File: config.mk
export PLATFORM = ihp-sg13g2
export DESIGN_NAME = inst_fetch_req_ctrl_flat
export DESIGN_NICKNAME = d
export VERILOG_FILES = /design/src/rtl/inst_fetch_req_ctrl_pkg.sv /design/src/rtl/inst_fetch_req_ctrl_if.sv /design/src/rtl/inst_fetch_req_ctrl_outst_counter.sv /design/src/rtl/inst_fetch_req_ctrl.sv /design/src/flat_wrapper.sv
export SDC_FILE = /design/constraint.sdc
export NUM_CORES = 1
export LEC_CHECK = 0
export BUFFER_PORTS_ARGS = -buffer_cell sg13g2_buf_4
export CORE_ASPECT_RATIO = 1.4
export CORE_MARGIN = 25
export CORE_UTILIZATION = 48
export CTS_CLUSTER_DIAMETER = 40
export DETAILED_ROUTE_END_ITERATION = 8
export PLACE_DENSITY = 0.83
export SKIP_CTS_REPAIR_TIMING = 1
export SLEW_MARGIN = 20
export SYNTH_ARGS = -nofsm -noshare
export SYNTH_HDL_FRONTEND = slang
export SYNTH_SLANG_ARGS = --single-unit
File: constraint.sdc
create_clock -name clk -period 2.85 [get_ports clk]
set_input_delay 0.285 -clock clk [delete_from_list [all_inputs] [get_ports clk]]
set_output_delay 0.285 -clock clk [all_outputs]
set_load 0.01 [all_outputs]
File: src/rtl/inst_fetch_req_ctrl_pkg.sv
// Shared types and constants for the instruction-fetch request controller.
// Holds the state encoding, address type and fetch-group arithmetic.
package inst_fetch_req_ctrl_pkg;

  typedef logic [31:0] addr_t;

  localparam addr_t RESET_PC_DEFAULT  = 32'hBFC0_0000;
  localparam addr_t FETCH_GROUP_BYTES = 32'd16;
  localparam logic  TRUE              = 1'b1;
  localparam logic  FALSE             = 1'b0;

  typedef enum logic [1:0] {
    StRunWait = 2'd0,
    StReqHold = 2'd1,
    StDrain   = 2'd2
  } fetch_state_e;

  // Start of the next aligned fetch group; a redirect target's low bits are discarded here.
  function automatic addr_t next_group_pc(addr_t pc);
    return {pc[31:4], 4'b0000} + FETCH_GROUP_BYTES;
  endfunction

endpackage

File: src/rtl/inst_fetch_req_ctrl_if.sv
// ICache request/response handshake between the fetch controller (master) and the cache (slave).
interface inst_fetch_req_ctrl_if;
  import inst_fetch_req_ctrl_pkg::*;

  logic  inst_req_o;
  addr_t inst_addr_o;
  logic  inst_addr_ok_i;
  logic  inst_data_ok_i;

  modport master (
    output inst_req_o,
    output inst_addr_o,
    input  inst_addr_ok_i,
    input  inst_data_ok_i
  );

  modport slave (
    input  inst_req_o,
    input  inst_addr_o,
    output inst_addr_ok_i,
    output inst_data_ok_i
  );

endinterface

File: src/rtl/inst_fetch_req_ctrl_outst_counter.sv
// Outstanding-request and stale-response counters for the fetch controller.
// The drop count marks how many of the in-flight responses belong to a pre-redirect stream.
module inst_fetch_req_ctrl_outst_counter #(
  parameter int unsigned MaxOutst = 2
) (
  input  logic       clk,
  input  logic       rst,
  input  logic       fire_i,
  input  logic       data_ok_i,
  input  logic       load_drop_i,
  input  logic       add_drop_i,
  output logic [1:0] outst_o,
  output logic [1:0] outst_next_o,
  output logic [1:0] drop_o,
  output logic       resp_drop_o
);

  localparam logic [1:0] MaxCnt = 2'(MaxOutst);

  logic [1:0] outst_q, outst_d;
  logic [1:0] drop_q, drop_d;
  logic       stale;

  always_comb begin
    stale   = data_ok_i && (drop_q != 2'd0);
    outst_d = outst_q + {1'b0, fire_i} - {1'b0, data_ok_i};
    drop_d  = drop_q;
    // A fresh redirect makes everything still in flight stale, including a same-cycle fire.
    if (load_drop_i) begin
      drop_d = outst_d;
    end else begin
      drop_d = drop_q + {1'b0, add_drop_i} - {1'b0, stale};
    end
  end

  always_ff @(posedge clk) begin
    if (rst) begin
      outst_q <= 2'd0;
      drop_q  <= 2'd0;
    end else begin
      outst_q <= outst_d;
      drop_q  <= drop_d;
    end
  end

  assign outst_o      = outst_q;
  assign outst_next_o = outst_d;
  assign drop_o       = drop_q;
  assign resp_drop_o  = stale;

  a_no_underflow: assert property (@(posedge clk) disable iff (rst)
    data_ok_i |-> (outst_q != 2'd0));
  a_no_overflow: assert property (@(posedge clk) disable iff (rst)
    !(fire_i && !data_ok_i && (outst_q == MaxCnt)));
  a_drop_bounded: assert property (@(posedge clk) disable iff (rst)
    drop_q <= outst_q);

endmodule

File: src/rtl/inst_fetch_req_ctrl.sv
// IF-stage ICache request sequencer: owns the fetch PC, issues 16B group requests and flags
// responses of requests made before a redirect so later stages can drop them.
module inst_fetch_req_ctrl
  import inst_fetch_req_ctrl_pkg::*;
#(
  parameter int unsigned MAX_OUTST = 2,
  parameter addr_t       RESET_PC  = RESET_PC_DEFAULT
) (
  input  logic                  clk,
  input  logic                  rst,
  input  logic                  redirect_w_i,
  input  addr_t                 redirect_pc_i,
  input  logic                  pred_take_i,
  input  addr_t                 pred_dest_i,
  input  logic                  down_allowin_i,
  inst_fetch_req_ctrl_if.master bus,
  output logic                  req_fire_o,
  output logic                  resp_drop_o,
  output logic [1:0]            outst_cnt_o
);

  localparam logic [1:0] MaxCnt = 2'(MAX_OUTST);

  fetch_state_e state_q;
  addr_t        pc_q, pc_next;
  addr_t        addr_q;
  logic         req_q;
  logic         fire;
  logic         can_issue;
  logic [1:0]   outst, outst_next, drop;

  assign fire = req_q && bus.inst_addr_ok_i;

  inst_fetch_req_ctrl_outst_counter #(
    .MaxOutst (MAX_OUTST)
  ) u_outst_counter (
    .clk          (clk),
    .rst          (rst),
    .fire_i       (fire),
    .data_ok_i    (bus.inst_data_ok_i),
    .load_drop_i  (redirect_w_i && (state_q != StDrain)),
    .add_drop_i   (fire && (state_q == StDrain)),
    .outst_o      (outst),
    .outst_next_o (outst_next),
    .drop_o       (drop),
    .resp_drop_o  (resp_drop_o)
  );

  always_comb begin
    pc_next = pc_q;
    // A stale request firing while draining must not clobber the redirect target.
    if (redirect_w_i) begin
      pc_next = redirect_pc_i;
    end else if (fire && (state_q != StDrain)) begin
      pc_next = pred_take_i ? pred_dest_i : next_group_pc(pc_q);
    end
    can_issue = down_allowin_i && (outst_next < MaxCnt);
  end

  always_ff @(posedge clk) begin
    if (rst) begin
      state_q <= StRunWait;
      pc_q    <= RESET_PC;
      req_q   <= FALSE;
      addr_q  <= RESET_PC;
    end else begin
      pc_q <= pc_next;
      unique case (state_q)
        StRunWait: begin
          if (redirect_w_i) begin
            state_q <= (outst_next == 2'd0) ? StRunWait : StDrain;
          end else if (can_issue) begin
            req_q   <= TRUE;
            addr_q  <= pc_q;
            state_q <= StReqHold;
          end
        end
        StReqHold: begin
          if (redirect_w_i) begin
            // Either the held request or the one firing now is stale, so draining is certain.
            req_q   <= !fire;
            state_q <= StDrain;
          end else if (fire) begin
            if (can_issue) begin
              addr_q <= pc_next;
            end else begin
              req_q   <= FALSE;
              state_q <= StRunWait;
            end
          end
        end
        StDrain: begin
          if (fire) begin
            req_q <= FALSE;
          end
          if ((drop == 2'd0) && !req_q) begin
            state_q <= StRunWait;
          end
        end
        default: state_q <= StRunWait;
      endcase
    end
  end

  assign bus.inst_req_o  = req_q;
  assign bus.inst_addr_o = addr_q;
  assign req_fire_o      = fire;
  assign outst_cnt_o     = outst;

endmodule

File: src/flat_wrapper.sv
// flat-port wrapper written by rule: the top's interface ports become plain ports
module inst_fetch_req_ctrl_flat import inst_fetch_req_ctrl_pkg::*;
#(
  parameter int unsigned MAX_OUTST = 2,
  parameter addr_t       RESET_PC  = RESET_PC_DEFAULT
)
  (clk, rst, redirect_w_i, redirect_pc_i, pred_take_i, pred_dest_i, down_allowin_i, req_fire_o, resp_drop_o, outst_cnt_o, bus_inst_req_o, bus_inst_addr_o, bus_inst_addr_ok_i, bus_inst_data_ok_i);
  inst_fetch_req_ctrl_if bus_i ();
  input  logic clk;
  input  logic rst;
  input  logic redirect_w_i;
  input  addr_t redirect_pc_i;
  input  logic pred_take_i;
  input  addr_t pred_dest_i;
  input  logic down_allowin_i;
  output logic req_fire_o;
  output logic resp_drop_o;
  output logic [1:0] outst_cnt_o;
  output wire logic [$bits(bus_i.inst_req_o)-1:0] bus_inst_req_o;
  output wire logic [$bits(bus_i.inst_addr_o)-1:0] bus_inst_addr_o;
  input wire logic [$bits(bus_i.inst_addr_ok_i)-1:0] bus_inst_addr_ok_i;
  input wire logic [$bits(bus_i.inst_data_ok_i)-1:0] bus_inst_data_ok_i;
  assign bus_inst_req_o = bus_i.inst_req_o;
  assign bus_inst_addr_o = bus_i.inst_addr_o;
  assign bus_i.inst_addr_ok_i = bus_inst_addr_ok_i;
  assign bus_i.inst_data_ok_i = bus_inst_data_ok_i;
  inst_fetch_req_ctrl #(.MAX_OUTST(MAX_OUTST), .RESET_PC(RESET_PC)) u_core (.clk(clk), .rst(rst), .redirect_w_i(redirect_w_i), .redirect_pc_i(redirect_pc_i), .pred_take_i(pred_take_i), .pred_dest_i(pred_dest_i), .down_allowin_i(down_allowin_i), .bus(bus_i), .req_fire_o(req_fire_o), .resp_drop_o(resp_drop_o), .outst_cnt_o(outst_cnt_o));
endmodule
==> results.sh, run 1 <==
export IMPL_die_w_um=168
export IMPL_die_height_um=215
export IMPL_dieArea_um2=36000
export IMPL_synth_cell_types=35
export IMPL_clk_pin_slew_ns=0.03
export IMPL_setup_tns_ns=0
export IMPL_crit_start="u_core.bus.inst_req_o"
export IMPL_crit_type="reg2reg"
export IMPL_drt_initial_drc_count=601
export IMPL_dp_hpwl_um=20200
export IMPL_core_area_um2=19000
export IMPL_finalWorstSetupSlack_ns=0.758
export IMPL_timing_rr_start="u_core.bus.inst_req_o"
export IMPL_rrSetupSlack_ns=0.76
export IMPL_slew_viol_final=0
export IMPL_drc=0
export IMPL_worstSetupStartpointType="register"
export IMPL_via_count=5877
export IMPL_clock_fmax_mhz=478
export IMPL_netlist_area_um2=9290
export IMPL_initial_core_util_pct=49.0
export IMPL_pwr_share_clk_pct=37.9
export IMPL_synth_top_cell_by_area="dfrbpq_1"
export IMPL_power_frac_comb_pct=15.5
export IMPL_slew_headroom_pct=81.2
export IMPL_stdcell_count=874
export IMPL_worstSetupEndpointType="register"
export IMPL_syn_avg_cell_area_um2=13.9
export IMPL_grt_ovfl_total=0
export IMPL_num_tap_cells=0
export IMPL_power_mw=3.18
export IMPL_setup_viol_count_final=0
export IMPL_post_place_ws_ns=0.704
export IMPL_worstHoldPathType="in2reg"
export IMPL_place_gp_congestion=0.549
export IMPL_final_util_pct=63.1
export IMPL_path_max_fanout=8
export IMPL_final_common_cell="buf_4"
export IMPL_p_int_mw=2.49
export IMPL_dp_cells=848
export IMPL_crit_arrival_ns=2.26
export IMPL_fin_area_um2=12000
export IMPL_port_buffers=107
export IMPL_p_switching_mw=0.691
export IMPL_required_ns=3.01
export IMPL_cts_inserted_buffers=17
export IMPL_synth_area_leaders="dfrbpq_1, o21ai_1, a21oi_1"
export IMPL_clock_skew_ns=0.00632
export IMPL_min_period_ns=2.09
export IMPL_worst_hold_slack_ns=0.175
export IMPL_yosysTopAreaCellShare_pct=37.5
export IMPL_layout_drive_gt1_share_pct=15.0
export IMPL_hold_path_startpoint="redirect_pc_i[16]"
export IMPL_grt_pass1_vias=5571
export IMPL_finalCritPeriodShare_pct=73.4
export IMPL_wl_um=25300
export IMPL_swShare_pct=21.7
export IMPL_drt_pass1_iter_count=5
export IMPL_nets=938
export IMPL_outcome="complete, but fails checks"
export IMPL_hold_viol=0
export IMPL_rsz0062_at_grt="no"
export IMPL_yosysSeqAreaShare_pct=37.5
export IMPL_seqPwrFrac_pct=46.6
export IMPL_syn2layout_area_growth_pct=28.9
export IMPL_clk_latency_ns=0.29
export IMPL_drv_fanout=1
export IMPL_cts_sinks=71
export IMPL_ios=108
export IMPL_layout_common_cells="buf_4, buf_1, dfrbpq_1, tiehi, o21ai_1"
export IMPL_antenna_found_initial=0
export IMPL_ant_nets=0
export IMPL_synth_seq_cells=71
export IMPL_viasPerCell=6.72
export IMPL_maxCapViolCount=0
export IMPL_grt_max_degree=17
export IMPL_violations="fanout limit"
export IMPL_ctsRootBufferMaster="buf_8"
export IMPL_yosysWarnings=1
export IMPL_grt_usage_pct=9.43
export IMPL_power_leakage_nw=516
export IMPL_n_antenna_cell=0
export IMPL_p_per_area_nw_per_um2=266
export IMPL_place_area_um2=11200
export IMPL_avgRoutedWirePerCell_um=29.0
export IMPL_syn_instance_count=670
export IMPL_worst_slew_pin_transition_ns=0.473
export IMPL_rows=43
export IMPL_peakVddDrop_v=0.0104
export IMPL_cts_tree="done"
export IMPL_clockBufferDepth=2
export IMPL_grt_pass1_wl_um=38400
export IMPL_cts_htree_levels=4
==> path summary, 6_finish.rpt <==
kind,endpoint,depth (start not counted)
hold / removal,u_core.pc_q[16],3
setup reg to reg,u_core.bus.inst_addr_o[12],10
hold reg to reg,u_core.bus.inst_addr_o[7],2
setup / recovery,u_core.bus.inst_addr_o[12],10
==> layout make-up <==
cell class	instances	area, µm²
flip-flops and latches	71	3480
repair buffers	180	2080
fillers	979	6990
clock inverters	9	49.0
tie cells	71	515
clock buffers	17	749
multi-input cells	508	5000
inverters	18	98.0
==> cells in the mapped netlist <==
| cell | instances |
|---|---|
| nor2_1 | 51 |
| buf_1 | 39 |
| a21oi_1 | 66 |
| or2_2 | 2 |
| a22oi_1 | 13 |
| or2_1 | 5 |
| nor3_2 | 1 |
| nand4_1 | 18 |
| buf_2 | 22 |
| nand2b_1 | 15 |
| inv_1 | 18 |
| nand3b_1 | 6 |
| nand2_1 | 67 |
| nand3_1 | 31 |
| nor2_2 | 1 |
| nor4_1 | 14 |
| nor2b_1 | 9 |
| buf_4 | 4 |
| and2_1 | 20 |
| xnor2_1 | 4 |
| or3_2 | 1 |
| nor3_1 | 29 |
| o21ai_1 | 69 |
| buf_8 | 7 |
| nor4_2 | 1 |
| a21o_1 | 14 |
| mux2_1 | 12 |
| nand2_2 | 1 |
| a221oi_1 | 22 |
| and4_1 | 14 |
| or3_1 | 4 |
| tiehi | 1 |
| and3_1 | 13 |
| or4_1 | 5 |
| dfrbpq_1 | 71 |
==> sequential cells by signal (all words and copies together) (netlist names) <==
name	flops
u_core.bus.inst_addr_o	32
u_core.pc_q	32
u_core.state_q	2
u_core.u_outst_counter.drop_o	2
u_core.u_outst_counter.outst_o	2
u_core.bus.inst_req_o	1
==> cell families (layout without fill, tap and decap cells) <==
logic type	count (synthesis)	after routing	share of synthesized area [%]
AOI/OAI and AO/OA	184	184	20.1
xor gates and xnor gates	4	4	0.625
other	1	71	0.0782
buffers and inverters	90	224	8.66
DFF	71	71	37.5
muxes	12	12	2.34
and+or+nand+nor	308	308	30.8
==> power groups by stage <==
stage	Clock (mW)	Combinational, mW	Sequential (mW)
2_1_floorplan	0	0.299	1.47
3_3_place_gp	0	0.470	1.49
3_5_place_dp	0	0.483	1.49
4_1_cts	1.22	0.487	1.48
5_1_grt	1.26	0.539	1.49
6_report	1.21	0.493	1.48
==> per-layer routing <==
metal	vias up	wire length [µm]	track usage, %
Metal1	2774	-	-
Metal2	2685	12100	24.5
Metal3	409	10700	13.8
Metal4	9	2470	0.849
Metal5	-	90	0
==> critical path, cell delays in order (launching register included) <==
cell and delay (ns):
dfrbpq_1 0.25, nand2_2 0.07, inv_1 0.15, buf_1 0.21
a21oi_1 0.10, a21o_1 0.16, nor2_1 0.33, buf_1 0.29
buf_1 0.22, o21ai_1 0.09, a21oi_1 0.08
Note: power is estimated with default switching activity, not from simulation.
==> run 2: changes to the inputs <==
--- a/config.mk
+++ b/config.mk
@@ -5,13 +5,14 @@
 export SDC_FILE = /design/constraint.sdc
 export NUM_CORES = 1
 export LEC_CHECK = 0
+export ABC_AREA = 1
 export BUFFER_PORTS_ARGS = -buffer_cell sg13g2_buf_4
 export CORE_ASPECT_RATIO = 1.4
 export CORE_MARGIN = 25
 export CORE_UTILIZATION = 48
 export CTS_CLUSTER_DIAMETER = 40
 export DETAILED_ROUTE_END_ITERATION = 8
-export PLACE_DENSITY = 0.83
+export PLACE_DENSITY = 0.84
 export SKIP_CTS_REPAIR_TIMING = 1
 export SLEW_MARGIN = 20
 export SYNTH_ARGS = -nofsm -noshare
==> constraint.sdc (replaced) <==
create_clock -name clk -period 2.1 [get_ports clk]
set_input_delay 0.21 -clock clk [delete_from_list [all_inputs] [get_ports clk]]
set_output_delay 0.21 -clock clk [all_outputs]
set_load 0.01 [all_outputs]
==> run 2 against run 1 <==
Against the previous run:
- the flow finishes with violations (fanout limit, setup timing)
- critical path type unchanged
- critical endpoint is now u_core.pc_q[26]
- total power up 43%
- sequential share of layout area increased by 2.0 points
- largest cell class unchanged
- clock skew up 0.0025 ns
- wire length fell by 21%
- first-iteration DRC count down 33%
- maximum frequency shrank 5.6%
- global-route usage shrank 0.99 points
==> results.sh, run 2 <==
export IMPL_outcome="complete, but fails checks"
export IMPL_violations="fanout limit, setup timing"
export IMPL_wl_um=19900
export IMPL_power_leakage_nw=421
export IMPL_cts_tree="done"
export IMPL_synth_most_common_cell="a21oi_1"
export IMPL_ctsRootBufferMaster="buf_8"
export IMPL_max_stage_delay_ns=0.20
export IMPL_worstHoldPathType="in2reg"
export IMPL_dieArea_um2=32600
export IMPL_grt_pass1_vias=4712
export IMPL_cts_inserted_buffers=17
export IMPL_crit_chain="inv_4, nor3_2, nand4_1, nor3_2, nand4_1, nor3_2, nand4_1, nor3_2, nand4_1, buf_1, buf_2, buf_1, xnor2_1, a21o_1, a22oi_1, buf_1, nand2b_1"
export IMPL_crit_type="reg2reg"
export IMPL_setup_tns_ns=-0.896
export IMPL_fin_area_um2=11200
export IMPL_setup_viol_count_final=14
export IMPL_place_gp_congestion=0.531
export IMPL_drc=0
export IMPL_grt_max_degree=17
export IMPL_crit_arrival_ns=2.39
export IMPL_grt_ovfl_total=0
export IMPL_min_period_ns=2.22
export IMPL_fill_cells=805
export IMPL_crit_slowest_cell="dfrbpq_2"
export IMPL_synth_seq_cells=71
export IMPL_via_count=4684
export IMPL_hold_viol=0
export IMPL_yosysTopAreaCellShare_pct=42.8
export IMPL_peakVddDrop_v=0.0104
export IMPL_clk_pin_slew_ns=0.03
export IMPL_worstSetupStartpointType="register"
export IMPL_finalWorstSetupSlack_ns=-0.116
export IMPL_yosysWarnings=1
export IMPL_worst_slew_pin_transition_ns=0.385
export IMPL_rows=40
export IMPL_drt_pass1_iter_count=5
export IMPL_required_ns=2.28
export IMPL_finalCritPeriodShare_pct=106
export IMPL_place_area_um2=10300
export IMPL_final_common_cell="buf_4"
export IMPL_maxCapViolCount=0
export IMPL_nets=891
export IMPL_synth_top_cell_by_area="dfrbpq_1"
export IMPL_p_per_area_nw_per_um2=405
export IMPL_cts_htree_levels=4
export IMPL_viasPerCell=5.66
export IMPL_synth_ff_type="dfrbpq_1"
export IMPL_ios=108
export IMPL_synthTopCellsByCount="a21oi_1, o21ai_1, dfrbpq_1"
export IMPL_layout_drive_gt1_share_pct=20.2
export IMPL_grt_pass1_wl_um=31300
export IMPL_n_antenna_cell=0
export IMPL_syn2layout_area_growth_pct=37.8
export IMPL_crit_buf_inv=5
export IMPL_netlist_area_um2=8130
export IMPL_path_max_fanout=3
export IMPL_die_w_um=160
export IMPL_dp_hpwl_um=16100
export IMPL_core_area_um2=16500
export IMPL_path_delay_family="simple AND/OR/NAND/NOR gates"
export IMPL_clockBufferDepth=2
export IMPL_syn_instance_count=583
export IMPL_drv_fanout=1
export IMPL_antenna_found_initial=0
export IMPL_die_height_um=204
export IMPL_worstSetupEndpointType="register"
export IMPL_port_buffers=107
export IMPL_clock_skew_ns=0.00879
export IMPL_yosysSeqAreaShare_pct=42.8
export IMPL_initial_core_util_pct=49.2
export IMPL_clock_fmax_mhz=451
export IMPL_synth_cell_types=27
export IMPL_drt_initial_drc_count=403
export IMPL_rsz0062_at_grt="yes"
export IMPL_num_tap_cells=0
export IMPL_ant_nets=0
export IMPL_avgRoutedWirePerCell_um=24.1
export IMPL_synth_area_leaders="dfrbpq_1, a21oi_1, o21ai_1"
export IMPL_slew_viol_final=0
export IMPL_syn_avg_cell_area_um2=14.0
export IMPL_slew_headroom_pct=84.6
export IMPL_cts_sinks=71
export IMPL_layout_common_cells="buf_4, a21oi_1, o21ai_1"
export IMPL_grt_usage_pct=8.45
export IMPL_clk_latency_ns=0.30
-- run 2: changes by cell type after synthesis, moves of 17 or more --
cell / delta
o21ai_1: +24
inv_1: +44
buf_2: -18
nand2_1: -22
a221oi_1: -21
a21oi_1: +29
nand3_1: -17
nor3_1: -25
-- run 2: worst reg2reg max path, delay by kind of cell (launching register included) --
family / cells / stage delay, ns
xor+xnor: 1 / 0.09
buf+inv: 5 / 0.43
flops: 1 / 0.20
simple gates: 9 / 1.17
compound gates: 2 / 0.22
-- run 2: area by class of cell --
cell class / count / area, µm² / share of cell area, %
Sequential cell: 71 / 3480 / 31.1
Timing Repair Buffer: 189 / 2220 / 19.8
Clock inverter: 9 / 49.0 / 0.437
Clock buffer: 17 / 749 / 6.68
Tie cell: 71 / 515 / 4.60
Inverter: 66 / 372 / 3.32
Multi-Input combinational cell: 404 / 3820 / 34.1
-- run 2: worst paths after layout --
check                                                 from                         end  slack [ns]  cells after the start
worst max-delay path                        u_core.pc_q[6]             u_core.pc_q[26]       -0.12                     17
worst min-delay path                                   rst              u_core.pc_q[8]        0.09                      2
worst max register to register              u_core.pc_q[6]             u_core.pc_q[26]       -0.12                     17
worst min register to register  u_core.bus.inst_addr_o[17]  u_core.bus.inst_addr_o[17]        0.31                      2
-- run 2: cells by family (layout without fill, tap and decap cells) --
logic type | count (synthesis) | count (layout) | synth area share, %
AO/OA/AOI/OAI | 223 | 223 | 26.2
AND/OR/NAND/NOR | 166 | 166 | 17.6
buffers and inverters | 107 | 281 | 10.6
flip-flops | 71 | 71 | 42.8
XOR/XNOR | 11 | 11 | 1.96
multiplexers | 4 | 4 | 0.892
other | 1 | 71 | 0.0892
-- run 2: power by group --
group,internal (mW),switching [mW]
clock,1.15,0.478
sequential,2.02,0.0751
combinational,0.382,0.433
-- run 2: routing by layer --
layer,wire length (µm),vias to the layer above,global-route usage (%)
Metal2,10600,2058,22.5
Metal3,8100,207,12.2
Metal4,1220,2,0.372
Metal5,2,-,0
Metal1,-,2417,-
-- run 2: through the flow --
step	utilization (%)	setup WS [ns]	total power [mW]	std cells	hold WS, ns
2_1_floorplan	-	-0.213	2.54	653	0.310
3_3_place_gp	62.3	0.0135	2.88	792	0.300
3_5_place_dp	62.3	-0.0797	2.91	792	0.304
4_1_cts	67.1	-0.0968	4.56	818	0.0732
5_1_grt	67.7	-0.297	4.72	827	0.0549
6_report	67.7	-0.116	4.54	827	0.0877
==> run 3: changes to the inputs <==
--- a/config.mk
+++ b/config.mk
@@ -9,12 +9,13 @@
 export BUFFER_PORTS_ARGS = -buffer_cell sg13g2_buf_4
 export CORE_ASPECT_RATIO = 1.4
 export CORE_MARGIN = 25
-export CORE_UTILIZATION = 48
+export CORE_UTILIZATION = 41
 export CTS_CLUSTER_DIAMETER = 40
 export DETAILED_ROUTE_END_ITERATION = 8
-export PLACE_DENSITY = 0.84
+export PLACE_DENSITY = 0.75
 export SKIP_CTS_REPAIR_TIMING = 1
 export SLEW_MARGIN = 20
 export SYNTH_ARGS = -nofsm -noshare
 export SYNTH_HDL_FRONTEND = slang
+export SYNTH_HIERARCHICAL = 1
 export SYNTH_SLANG_ARGS = --single-unit
==> run 3 against run 2 <==
Against the previous run:
- the flow still finishes with violations (fanout limit, setup timing)
- via count increased by 2.0%
- largest cell class unchanged
- register-to-register slack lost 0.11 ns
- synthesized cell count up 3.4%
- critical endpoint is now u_core/bus.inst_addr_o[29]
- setup slack lost 0.11 ns
==> results.sh, run 3 <==
export IMPL_violations="fanout limit, setup timing"
export IMPL_yosysSeqAreaShare_pct=42.4
export IMPL_drt_pass1_iter_count=5
export IMPL_yosysTopAreaCellShare_pct=42.4
export IMPL_regArea_um2=3480
export IMPL_dp_hpwl_um=16100
export IMPL_grt_pass1_vias=4626
export IMPL_routed_top_layer="Metal4"
export IMPL_nets=912
export IMPL_finalCritPeriodShare_pct=111
export IMPL_required_ns=2.28
export IMPL_n_antenna_cell=0
export IMPL_stdcell_count=854
export IMPL_synth_ff_type="dfrbpq_1"
export IMPL_worstHoldPathType="in2reg"
export IMPL_grt_ovfl_total=0
export IMPL_grt_pass1_wl_um=30300
export IMPL_grt_max_degree=17
export IMPL_crit_arrival_ns=2.50
export IMPL_slew_viol_final=0
export IMPL_metal4_length_um=630
export IMPL_layout_drive_gt1_share_pct=18.0
export IMPL_crit_type="reg2reg"
export IMPL_outcome="complete, but fails checks"
export IMPL_clock_skew_ns=0.00628
export IMPL_die_w_um=170
export IMPL_power_leakage_nw=573
export IMPL_synth_seq_cells=71
export IMPL_drc=0
export IMPL_peakVddDrop_v=0.00972
export IMPL_synthTopCellsByCount="a21oi_1, nand2_1, inv_1"
export IMPL_via_count=4776
export IMPL_layout_common_cells="buf_4, a21oi_1, buf_1"
export IMPL_ctsRootBufferMaster="buf_8"
export IMPL_synth_comb_area_leader="compound AO/OA/AOI/OAI gates"
export IMPL_synth_compound_area_share_pct=26.3
export IMPL_slew_headroom_pct=91.6
export IMPL_syn_avg_cell_area_um2=13.6
export IMPL_avgRoutedWirePerCell_um=23.4
export IMPL_cts_sinks=71
export IMPL_worstSetupStartpointType="register"
export IMPL_cts_tree="done"
export IMPL_rows=43
export IMPL_synthMuxAreaShare_pct=0
export IMPL_worst_slew_pin_transition_ns=0.211
export IMPL_maxCapViolCount=0
export IMPL_drt_initial_drc_count=282
export IMPL_ios=108
export IMPL_synth_top_cell_by_area="dfrbpq_1"
export IMPL_clk_latency_ns=0.30
export IMPL_setup_viol_count_final=14
export IMPL_synth_area_leaders="dfrbpq_1, a21oi_1, o21ai_1"
export IMPL_syn2layout_area_growth_pct=38.1
export IMPL_p_per_area_nw_per_um2=393
export IMPL_clk_pin_slew_ns=0.03
export IMPL_wl_um=20000
export IMPL_synth_cell_types=30
export IMPL_cts_inserted_buffers=17
export IMPL_worstSetupEndpointType="register"
export IMPL_ant_nets=0
export IMPL_clockBufferDepth=2
export IMPL_netlist_area_um2=8200
export IMPL_yosysWarnings=5
export IMPL_wl_metal3_um=8180
export IMPL_grt_usage_pct=7.23
export IMPL_syn_instance_count=603
export IMPL_wl_metal2_um=11200
export IMPL_post_place_ws_ns=-0.189
export IMPL_die_height_um=217
export IMPL_path_max_fanout=6
export IMPL_port_buffers=107
export IMPL_min_period_ns=2.32
export IMPL_num_tap_cells=0
export IMPL_power_mw=4.45
export IMPL_antenna_found_initial=0
export IMPL_drv_fanout=1
export IMPL_viasPerCell=5.59
export IMPL_rsz0062_at_grt="yes"
export IMPL_clock_fmax_mhz=430
export IMPL_dieArea_um2=36900
export IMPL_cts_htree_levels=4
export IMPL_dp_cells=814
export IMPL_multi_input_area_um2=3880
export IMPL_place_gp_congestion=0.532
export IMPL_fill_cells=1097
export IMPL_hold_viol=0
export IMPL_synth_most_common_cell="a21oi_1"
export IMPL_synth_xor_area_share_pct=2.12
export IMPL_core_area_um2=19300
export IMPL_finalWorstSetupSlack_ns=-0.225
export IMPL_final_util_pct=58.6
export IMPL_yosys_area_share_simple_pct=18.6
export IMPL_initial_core_util_pct=42.4
export IMPL_setup_tns_ns=-1.91
-- run 3: changes by cell type after synthesis, moves of 5 or more --
cell / previous run / this run
a21oi_1: 95 / 109
nand2_1: 45 / 73
and2_1: 19 / 24
inv_1: 62 / 72
nor2_1: 37 / 24
o21ai_1: 93 / 70
a22oi_1: 15 / 21
nand2_2: 11 / 5
a221oi_1: 1 / 6
-- run 3: metal layers --
metal | vias to the layer above | GRT usage, %
Metal5 | - | 0
Metal4 | 0 | 0.0120
Metal3 | 136 | 10.6
Metal2 | 2153 | 19.2
Metal1 | 2487 | -
-- run 3: where the power goes --
group          switching, mW  internal (mW)
combinational          0.415          0.331
sequential            0.0658           1.97
clock                  0.486           1.18
total                  0.966           3.48
-- run 3: cells by family after synthesis --
logic type | count (synthesis)
flip-flops | 71
buffers and inverters | 116
other | 2
AND/OR/NAND/NOR | 179
XOR/XNOR | 12
AO/OA/AOI/OAI | 223
-- run 3: final timing paths --
kind                             startpoint  cells after the start                           endpoint  slack [ns]
setup / recovery             u_core/pc_q[5]                     16         u_core/bus.inst_addr_o[29]       -0.22
hold / removal                          rst                      2  u_core/u_outst_counter/outst_o[1]        0.08
setup reg to reg             u_core/pc_q[5]                     16         u_core/bus.inst_addr_o[29]       -0.22
hold reg to reg   u_core/bus.inst_addr_o[1]                      2          u_core/bus.inst_addr_o[1]        0.31
-- run 3: per-stage QoR --
step / cell area (µm²) / hold WS (ns)
detailed placement: 10400 / 0.303
CTS: 11200 / 0.0657
global placement: 10400 / 0.297
global route: 11300 / 0.0526
floorplan: 8710 / 0.263
finish: 11300 / 0.0829
-- run 3: worst max-delay path: stages, from the launching register on --
cell	delay [ns]
dfrbpq_2	0.19
nand2_2	0.06
nor3_2	0.11
nand4_1	0.11
buf_2	0.11
nor3_2	0.08
nand4_1	0.15
nor3_2	0.12
nand4_1	0.17
nor3_2	0.16
nand4_1	0.21
nor3_2	0.23
xnor2_1	0.14
a21oi_1	0.08
o21ai_1	0.13
and2_1	0.12
o21ai_1	0.05
-- run 3: final cells by class --
type,count,share of cell area [%]
Multi-Input combinational cell,414,34.3
Sequential cell,71,30.7
Timing Repair Buffer,191,19.3
Clock buffer,23,7.00
Tie cell,71,4.55
Inverter,75,3.68
Clock inverter,9,0.432
